==> config.mk <==
export PLATFORM = asap7
export DESIGN_NAME = pulse_width_meter
export DESIGN_NICKNAME = d
export VERILOG_FILES = /design/src/rtl/pulse_pkg.sv /design/src/rtl/sync_2ff.sv /design/src/rtl/pulse_width_meter.sv
export SDC_FILE = /design/constraint.sdc
export NUM_CORES = 1
export LEC_CHECK = 0
export ABC_AREA = 1
export BUFFER_PORTS_ARGS = -buffer_cell BUFx2_ASAP7_75t_R
export CAP_MARGIN = 20
export CORE_UTILIZATION = 60
export CORNER = TC
export CTS_BUF_LIST = BUFx8_ASAP7_75t_R
export DETAILED_ROUTE_END_ITERATION = 6
export PLACE_DENSITY_LB_ADDON = 0.2
export SETUP_SLACK_MARGIN = 2.0
export SKIP_CTS_REPAIR_TIMING = 1
export SLEW_MARGIN = 0
export SYNTH_ARGS = -nofsm -noshare
export SYNTH_HDL_FRONTEND = slang
export SYNTH_SLANG_ARGS = --single-unit
==> constraint.sdc <==
# times in ps, capacitances in fF
create_clock -name clk -period 310 [get_ports clk]
set_input_delay 31 -clock clk [delete_from_list [all_inputs] [get_ports clk]]
set_output_delay 31 -clock clk [all_outputs]
set_load 5 [all_outputs]
==> src/rtl/pulse_pkg.sv <==
// Shared types and constants for the pulse width meter and its synchronizer.
// Optional build macro used by this block: PW_GLITCH_FILTER_EN.
package pulse_pkg;

    typedef enum logic [1:0] {
        IDLE    = 2'd0,
        ARMED   = 2'd1,
        MEASURE = 2'd2
    } pw_state_e;

    localparam int unsigned SYNC_STAGES = 2;

    // Number of bits needed to hold a saturating count of 0..max_width.
    function automatic int unsigned width_bits(input int unsigned max_width);
        return $clog2(max_width + 1);
    endfunction

endpackage

==> src/rtl/sync_2ff.sv <==
// Two-flop synchronizer for a single asynchronous bit; flops clear to 0 on reset.
module sync_2ff (
    input  logic clk,
    input  logic rst_n,
    input  logic d,
    output logic q
);

    logic s1_q, s1_d;
    logic s2_q, s2_d;

    always_comb begin
        s1_d = d;
        s2_d = s1_q;
    end

    always_ff @(posedge clk) begin
        if (!rst_n) begin
            s1_q <= 1'b0;
            s2_q <= 1'b0;
        end else begin
            s1_q <= s1_d;
            s2_q <= s2_d;
        end
    end

    assign q = s2_q;

endmodule

==> src/rtl/pulse_width_meter.sv <==
// Measures the width of each high pulse on pulse_in in clk cycles, with saturation.
// Build macro PW_GLITCH_FILTER_EN drops pulses shorter than MIN_WIDTH.
module pulse_width_meter
    import pulse_pkg::*;
#(
    parameter int unsigned MAX_WIDTH = 1000,
    parameter int unsigned MIN_WIDTH = 3,
    localparam int unsigned WB = width_bits(MAX_WIDTH)
) (
    input  logic          clk,
    input  logic          rst_n,
    input  logic          pulse_in,
    input  logic          clear,
    output logic [WB-1:0] width,
    output logic          valid,
    output logic          overflow,
    output logic          busy
);

    localparam int unsigned FW = $clog2(SYNC_STAGES + 1);

`ifdef PW_GLITCH_FILTER_EN
    localparam logic [WB-1:0] REPORT_MIN = WB'(MIN_WIDTH);
`else
    localparam logic [WB-1:0] REPORT_MIN = WB'(1);
`endif

    generate
        if (MAX_WIDTH < 2 || MIN_WIDTH < 1 || MIN_WIDTH > MAX_WIDTH) begin : g_bad_params
            $error("pulse_width_meter: need MAX_WIDTH >= 2 and 1 <= MIN_WIDTH <= MAX_WIDTH");
        end
    endgenerate

    logic s2;

    sync_2ff u_sync (
        .clk   (clk),
        .rst_n (rst_n),
        .d     (pulse_in),
        .q     (s2)
    );

    pw_state_e     state_q, state_d;
    logic [WB-1:0] count_q, count_d;
    logic          ovf_q, ovf_d;
    logic [WB-1:0] width_q, width_d;
    logic          overflow_q, overflow_d;
    logic          valid_q, valid_d;
    logic          busy_q, busy_d;
    logic [FW-1:0] fill_q, fill_d;
    logic          sync_ok;

    // s2 only reflects pulse_in once the synchronizer has been refilled after
    // reset; until then IDLE must not treat its reset zero as a real low level.
    always_comb begin
        sync_ok = (fill_q == FW'(SYNC_STAGES));
        fill_d  = sync_ok ? fill_q : fill_q + FW'(1);
    end

    always_comb begin
        state_d    = state_q;
        count_d    = count_q;
        ovf_d      = ovf_q;
        width_d    = width_q;
        overflow_d = overflow_q;
        valid_d    = 1'b0;

        unique case (state_q)
            IDLE: begin
                if (sync_ok && !s2) begin
                    state_d = ARMED;
                end
            end
            ARMED: begin
                if (s2) begin
                    count_d = WB'(1);
                    ovf_d   = 1'b0;
                    state_d = MEASURE;
                end
            end
            MEASURE: begin
                if (s2) begin
                    if (count_q < WB'(MAX_WIDTH)) begin
                        count_d = count_q + WB'(1);
                    end else begin
                        ovf_d = 1'b1;
                    end
                end else begin
                    if (count_q >= REPORT_MIN) begin
                        width_d    = count_q;
                        overflow_d = ovf_q;
                        valid_d    = 1'b1;
                    end
                    count_d = '0;
                    ovf_d   = 1'b0;
                    state_d = ARMED;
                end
            end
            default: begin
                state_d = IDLE;
            end
        endcase

        busy_d = (state_d == MEASURE);
    end

    always_ff @(posedge clk) begin
        if (!rst_n) begin
            fill_q <= '0;
        end else begin
            fill_q <= fill_d;
        end

        if (!rst_n || clear) begin
            state_q    <= IDLE;
            count_q    <= '0;
            ovf_q      <= 1'b0;
            width_q    <= '0;
            overflow_q <= 1'b0;
            valid_q    <= 1'b0;
            busy_q     <= 1'b0;
        end else begin
            state_q    <= state_d;
            count_q    <= count_d;
            ovf_q      <= ovf_d;
            width_q    <= width_d;
            overflow_q <= overflow_d;
            valid_q    <= valid_d;
            busy_q     <= busy_d;
        end
    end

    assign width    = width_q;
    assign valid    = valid_q;
    assign overflow = overflow_q;
    assign busy     = busy_q;

endmodule

Yosys cells after proc, flatten, opt, wreduce, memory -nomap -nowiden
Index checks and enable logic that the tools add are counted.
- register bits after elaboration: 30
- output and inout port bits: 13
- bits of input ports: 4
- logic and storage cells: 46
- bitwise gates (word level): 2
- reduce and logical (&&, ||, !) cells: 10
- mux-type cells: 13
- add/sub/neg operators: 2
- equal/unequal tests: 7
- magnitude comparators: 2
- operators with widths (operator ; number):
    10-bit two-way mux ; 3
    10-bit one-hot mux with 2 select lines ; 1
    10-bit by 1-bit adder with 10-bit output (second input constant) ; 1
    10-bit by 1-bit greater-or-equal comparator with 1-bit output (second input constant) ; 1
    10-bit < comparator (second input constant) ; 1
    3-bit AND reduction ; 3
    2-bit == test (second input constant) ; 3
    2-bit two-way mux ; 3
    3-bit inequality test (second input constant) ; 2
    2-bit one-hot mux with 3 select lines ; 1
    1-bit two-way mux ; 4
    3-bit OR reduction ; 1
    2-bit by 1-bit adder with 2-bit output (second input constant) ; 1
    2-bit by 1-bit == test with 1-bit output (second input constant) ; 1
    1-bit zero test ; 2
    2-bit zero test ; 1
    2-bit by 1-bit inequality test with 1-bit output (second input constant) ; 1
    1-bit NOT ; 2
    1-bit one-hot mux with 2 select lines ; 1
    2-bit nonzero test ; 1
    1-bit logical AND ; 1
    1-bit logical OR ; 1

Longest topological paths before layout
Gate-level depths: netlist of the first run.
- depth after elaboration: 5
- gate-level depth with buffers: 8
- depth with buffers taken out: 8

Cells and area by module
Synthesis of the first run repeated with hierarchy kept, for this count alone.
- cells, all modules: 173
- area total of the unflattened synthesis: 21.695 µm²
- modules (own cells, without submodules) (module ; instances ; cells an instance ; sequential area each (µm²) ; area each (µm²)):
    pulse_width_meter ; 1 ; 167 ; 7.873 ; 20.718
    sync_2ff ; 1 ; 6 ; 0.583 ; 0.977

Worst setup path after synthesis of the first run
No wires, ideal clock.
- path kind: reg2reg
- from: register count_q[0]
- to: register count_q[8]
- setup slack: 71.0 ps
- buffers on the path: 0
- data required time: 288.8 ps
- data arrival time: 217.8 ps
- period minus slack after synthesis: 239.0 ps
- cell stages (with the launch flop): 8
- setup time: 21.2 ps
- cell sequence: DFFHQNx1 NOR2x2 NAND2x2 NOR2x2 AND2x2 NAND2x1 NAND2x1 AOI21x1
- longest elaborated chain between the ends: 4
- ends and longest elaborated chain (what ; RTL line ; RTL):
    from (decl) ; pulse_width_meter.sv:44 ; logic [WB-1:0] count_q, count_d;
    from (signal assigned) ; pulse_width_meter.sv:124 ; count_q <= count_d;
    10-bit by 1-bit adder with 10-bit output ; pulse_width_meter.sv:84 ; count_d = count_q + WB'(1);
    10-bit two-way mux ; pulse_width_meter.sv:83 ; if (count_q < WB'(MAX_WIDTH)) begin
    10-bit two-way mux ; pulse_width_meter.sv:82 ; if (s2) begin
    10-bit one-hot mux with 2 select lines ; pulse_width_meter.sv:68 ; unique case (state_q)
Several ways; a longest one is shown, not always the timed one. The select of a mux whose other input is x is not followed.
A chain may end at the register's enable or synchronous reset.

Worst setup path in the final report of the first run
Ends and elaborated chain as after synthesis.

==> results of run 1 <==
## per-layer routing
metal  vias up  global-route usage  routed length (µm)
M7           -                   0                   0
M6           0                   0                   0
M5           0              0.0206                   8
M4          10              0.0260                  17
M3          53               0.131                 158
M2         710               0.142                 125
M1         585                   -                   -
## worst paths after layout
| check | start | to | slack (ps) | cells past startpoint |
|---|---|---|---|---|
| hold reg to reg | u_sync.s1_q$_SDFF_PN0_ | u_sync.q$_SDFF_PN0_ | 49 | 1 |
| hold / removal | pulse_in | u_sync.s1_q$_SDFF_PN0_ | 4 | 2 |
| setup reg to reg | count_q[0]$_SDFFE_PP0P_ | count_q[8]$_SDFFE_PP0P_ | 60 | 7 |
| setup / recovery | count_q[0]$_SDFFE_PP0P_ | count_q[8]$_SDFFE_PP0P_ | 60 | 7 |
## per-stage QoR
stage	total power, mW	cell area [µm²]	hold slack [ps]
global placement	0.127	23.9	48.6
global route	0.226	24.9	3.89
detailed placement	0.127	23.9	49.4
CTS	0.221	24.9	4.36
floorplan	0.125	21.5	34.1
finish	0.220	24.9	4.14
## cell type report
cell class                 instances  area, µm²  share of cell area
clock inverter                     3      0.160             0.00643
clock buffer                       5      0.875              0.0351
inverter                          33       1.56              0.0626
tap                               42       1.22              0.0491
sequential                        29       8.46               0.339
multi-input combinational        106       11.2               0.448
timing repair buffer              19       1.49              0.0596
## kinds of logic after synthesis
logic type / share of synthesized area
AND/OR/NAND/NOR: 0.255
AO/OA/AOI/OAI: 0.265
buffers and inverters: 0.0862
flip-flops: 0.394
## placed cells by master (no fill, tap or decap), drive strengths merged
master,count
NAND3,3
BUF,24
NOR2,21
AND3,6
AND4,1
INV,36
AND2,8
AOI21,22
AO21,4
OR3,1
NAND2,16
AOI211,1
OA21,6
DFFHQN,29
OAI21,17
## critical path, cell delays in order (launching register included)
cell      delay, ps
DFFHQNx1         77
NOR2x2           31
NAND2x2          32
NOR2x2           23
AND2x2           30
NAND2x1          16
NAND2x1          13
AOI21x1          13
## power groups by stage
stage / clock, mW / sequential (mW) / combinational (mW)
after floorplan: 0 / 0.118 / 0.00785
after global placement: 0 / 0.118 / 0.00911
after detailed placement: 0 / 0.118 / 0.00931
after CTS: 0.0971 / 0.115 / 0.00935
after global routing: 0.102 / 0.114 / 0.00969
final: 0.0966 / 0.114 / 0.00925
==> impl_metrics.json, run 1 <==
{
  "max_slew.worst_pin.slew_ps": 109,
  "intPower_mw": 0.174,
  "yosys-top-cells-count": "INVx1, DFFHQNx1, AOI21x1",
  "ys.flop_type": "DFFHQNx1",
  "finalHoldViolCount": 0,
  "cts_tree": "built",
  "path_max_fanout": 6,
  "synth_top_cell_area_share": 0.394,
  "p_clk_frac": 0.438,
  "yosysSeqAreaShare": 0.394,
  "crit_arrival_ps": 284,
  "vdd_ir_drop_max_mv": 2.95,
  "timing.slew.headroom": 0.661,
  "wl_per_cell_um": 1.30,
  "clock_sinks": 29,
  "drc": 0,
  "via_per_inst": 5.73,
  "rsz0062_at_grt": "false",
  "drt_pass1_iterations": 2,
  "port_buffers": 16,
  "fin_ws_ps": 59.6,
  "cp-end-kind": "register",
  "place_ws_ps": 57.2,
  "cts_max_path_buffers": 2,
  "routed_wl_um": 309,
  "instances_no_fill": 237,
  "htree_levels": 2,
  "pwr-share-seq": 0.520,
  "tns_ps": 0,
  "core_area_um2": 33.7,
  "die_w_um": 7.98,
  "insertion_delay_ps": 46,
  "place_congestion": 0.479,
  "yosysUniqueCellTypes": 21,
  "vias": 1358,
  "die_h_um": 7.98,
  "drtAntennaViolNets": 0,
  "synth.area.top_cells": "DFFHQNx1, AOI21x1, OAI21x1",
  "power.share.switching": 0.211,
  "max_cap_violations": 0,
  "grtUsageTotal": 0.0654,
  "p_switching_mw": 0.0465,
  "hpwl_um": 251,
  "grt_pass1_wl_um": 552,
  "cp-start-kind": "register",
  "yosys_warnings": 1,
  "numCtsBuffers": 5,
  "synth_area_leader_cell": "DFFHQNx1",
  "skew_ps": 1.77,
  "layout_worst_path_cycle_share": 0.808,
  "finalMaxSlewViolations": 0,
  "powerDensity_nw_per_um2": 8840,
  "hold_class": "input port to register",
  "fin_nets": 198,
  "path_clk_slew_ps": 13,
  "synth_nets": 176,
  "fillers": 196,
  "drtIter0Drc": 8,
  "leakagePower_nw": 22.4,
  "setup_viol": 0,
  "status": "complete, no violations",
  "post-route-util": 0.740,
  "antenna_cells": 0,
  "io_pins": 17,
  "async_flop_share": 0,
  "fp.dieArea_um2": 63.7,
  "synth_area_um2": 21.5,
  "start_util": 0.638,
  "yosysMostFrequentCell": "INVx1",
  "worstPathRequired_ps": 343,
  "syn_inst": 172,
  "combPwrFrac": 0.042,
  "rows": 21,
  "syn_area_per_cell_um2": 0.125,
  "dp.cells": 229,
  "cts-root-buf": "BUFx8",
  "drive_gt1_frac": 0.246,
  "path_class": "register to register",
  "grt_max_degree": 20,
  "areaGrowthSynthToFinish_pct": 16.1,
  "max_freq_mhz": 3990,
  "synth-seq-cells": 29,
  "finalCriticalPeriod_ps": 250,
  "grt_pass1_vias": 1308,
  "grt_overflow": 0
}
No activity file was read; power rests on OpenSTA's default activity.
==> inputs of run 2 (changes only) <==
ABC_AREA = 0   (was 1)
CORE_UTILIZATION = 54   (was 60)
clock period = 230 ps   (was 310 ps; I/O delays follow)
==> impl_metrics.json, run 2 <==
{
  "fin_ws_ps": -6.92,
  "finalHoldViolCount": 0,
  "port_buffers": 16,
  "synth_xor_area_frac": 0.0172,
  "seq_area_um2": 8.47,
  "htree_levels": 2,
  "io_pins": 17,
  "hpwl_um": 251,
  "areaGrowthSynthToFinish_pct": 27.8,
  "via_per_inst": 5.78,
  "rrSetupSlack_ps": -7,
  "cts_max_path_buffers": 2,
  "cp.depth": 6,
  "antenna_cells": 0,
  "async_flop_share": 0,
  "yosys.area_share.adder": 0,
  "final_common_cell": "INVx1",
  "core_area_um2": 33.7,
  "setup_viol": 14,
  "drc": 0,
  "reg2regPathDepth": 6,
  "cp-start-kind": "register",
  "syn_inst": 151,
  "vdd_ir_drop_max_mv": 3.78,
  "path_clk_slew_ps": 13,
  "synth_area_um2": 19.5,
  "synth_compound_area_frac": 0.196,
  "fp.dieArea_um2": 64.2,
  "start_util": 0.579,
  "r2r-start": "count_q[8]$_SDFFE_PP0P_",
  "place_ws_ps": -11.6,
  "cpLargestDelayFamily": "simple AND/OR/NAND/NOR gates",
  "max_cap_violations": 0,
  "path_cells": "AND4x1, AND3x1, OR4x2, BUFx6f, NAND2x1, OA211x2",
  "route.m4.wl_um": 19,
  "syn_area_per_cell_um2": 0.129,
  "status": "complete, but fails checks",
  "drt_pass1_iterations": 4,
  "yosysMostFrequentCell": "INVx1",
  "cts_tree": "built",
  "multi_input_area_um2": 9.37,
  "grt_pass1_wl_um": 540,
  "cp-end-kind": "register",
  "max_freq_mhz": 4220,
  "r2r_end": "width[3]$_SDFFE_PP0P_",
  "die_w_um": 8.01,
  "drt-m2-wl_um": 138,
  "routed_wl_um": 343,
  "cp_slowest_stage_delay_ps": 65,
  "numCtsBuffers": 5,
  "grt_overflow": 0,
  "insertion_delay_ps": 46,
  "wl_per_cell_um": 1.46,
  "fin_nets": 197,
  "finalCriticalPeriod_ps": 237,
  "grtUsageTotal": 0.0647,
  "drive_gt1_frac": 0.451,
  "drtIter0Drc": 22,
  "leakagePower_nw": 27.0,
  "layout_worst_path_cycle_share": 1.03,
  "rows": 21,
  "synth_area_leader_cell": "DFFHQNx1",
  "violations": "negative setup slack",
  "yosysUniqueCellTypes": 29,
  "synth-seq-cells": 29,
  "synth_top_cell_area_share": 0.433,
  "path_class": "register to register",
  "crit_arrival_ps": 272,
  "cts-root-buf": "BUFx8",
  "grt_max_degree": 15,
  "grt_pass1_vias": 1294,
  "layout_common_cells": "INVx1, DFFHQNx1, BUFx3",
  "vias": 1359,
  "clock_sinks": 29,
  "yosys.area_share.simple": 0.256,
  "synth_comb_area_leader": "simple AND/OR/NAND/NOR gates",
  "ys.flop_type": "DFFHQNx1",
  "post-route-util": 0.740,
  "wl_m3_um": 175,
  "drtAntennaViolNets": 0,
  "yosys_warnings": 1,
  "cp_num_buf_inv": 1,
  "place_congestion": 0.482,
  "slowest_stage": "DFFHQNx1",
  "path_max_fanout": 14,
  "skew_ps": 1.71,
  "max_slew.worst_pin.slew_ps": 72.1,
  "yosysSeqAreaShare": 0.433,
  "yosys-top-cells-count": "INVx1, DFFHQNx1, OA211x2",
  "synth_nets": 155,
  "fillers": 164,
  "hold_class": "input port to register",
  "rsz0062_at_grt": "true",
  "timing.slew.headroom": 0.775,
  "critPathLaunch": "count_q[8]$_SDFFE_PP0P_",
  "endpoint": "width[3]$_SDFFE_PP0P_",
  "powerDensity_nw_per_um2": 12600,
  "synth.area.top_cells": "DFFHQNx1, OA211x2, INVx1",
  "finalMaxSlewViolations": 0,
  "worstPathRequired_ps": 265,
  "die_h_um": 8.01
}
run 2: changes by cell type after synthesis, sizes merged, moves of 2 or more:
| cell | delta |
|---|---|
| NOR2 | -16 |
| OA21 | -4 |
| AND2 | +2 |
| OA211 | +17 |
| AND5 | +2 |
| OR3 | +5 |
| OAI21 | -12 |
| INV | -3 |
| AOI21 | -19 |
| NAND3 | -3 |
| OR4 | +5 |
| NAND2 | -3 |
run 2: worst register-to-register path: stages, from the launching register on:
cell and delay (ps):
DFFHQNx1 65, AND4x1 29, AND3x1 17, OR4x2 45, BUFx6f 27, NAND2x1 15
OA211x2 28
run 2: final cells by class:
class                   count  share of cell area
clock buffers               6              0.0421
clock inverters             1             0.00175
inverters                  30              0.0538
multi-input cells          87               0.376
flip-flops and latches     29               0.340
well taps                  42              0.0491
repair buffers             40               0.137
run 2: logic make-up (layout without fill, tap and decap cells):
group / after synthesis / in the layout
XOR/XNOR: 2 / 2
buffers and inverters: 35 / 77
AND/OR/NAND/NOR: 53 / 53
flip-flops: 29 / 29
AO/OA/AOI/OAI: 32 / 32
run 2: metrics by stage:
step	power [mW]	cells	hold WS [ps]	setup TNS (ps)	instance area, µm²
final	0.314	235	2.87	-63.7	24.9
after global routing	0.321	235	2.80	-100	24.9
after CTS	0.315	231	-3.85	-69.0	24.3
after detailed placement	0.177	224	46.0	-92.0	23.2
after global placement	0.177	224	45.8	-61.0	23.2
after floorplan	0.174	151	26.3	-141	19.5
run 2: worst min-delay path by stage:
stage	endpoint	slack (ps)	startpoint	depth (start not counted)
after floorplan	fill_q[0]$_SDFFE_PN0N_	26	rst_n	1
after global placement	u_sync.s1_q$_SDFF_PN0_	46	pulse_in	2
after global routing	fill_q[0]$_SDFFE_PN0N_	3	rst_n	2
after detailed placement	u_sync.s1_q$_SDFF_PN0_	46	pulse_in	2
final	fill_q[0]$_SDFFE_PN0N_	3	rst_n	2
after CTS	u_sync.s1_q$_SDFF_PN0_	-4	pulse_in	2
run 2: layer usage:
metal / GRT usage / vias to the layer above
M2: 0.132 / 704
M4: 0.0245 / 15
M6: 0 / 0
M7: 0 / -
M3: 0.133 / 52
M1: - / 586
M5: 0.0263 / 2
run 2: report_power, final:
part | internal [mW] | switching (mW) | leakage (nW)
logic | 0.00935 | 0.00731 | 19.1
registers | 0.155 | 0.00248 | 6.42
clock network | 0.0889 | 0.0510 | 1.46
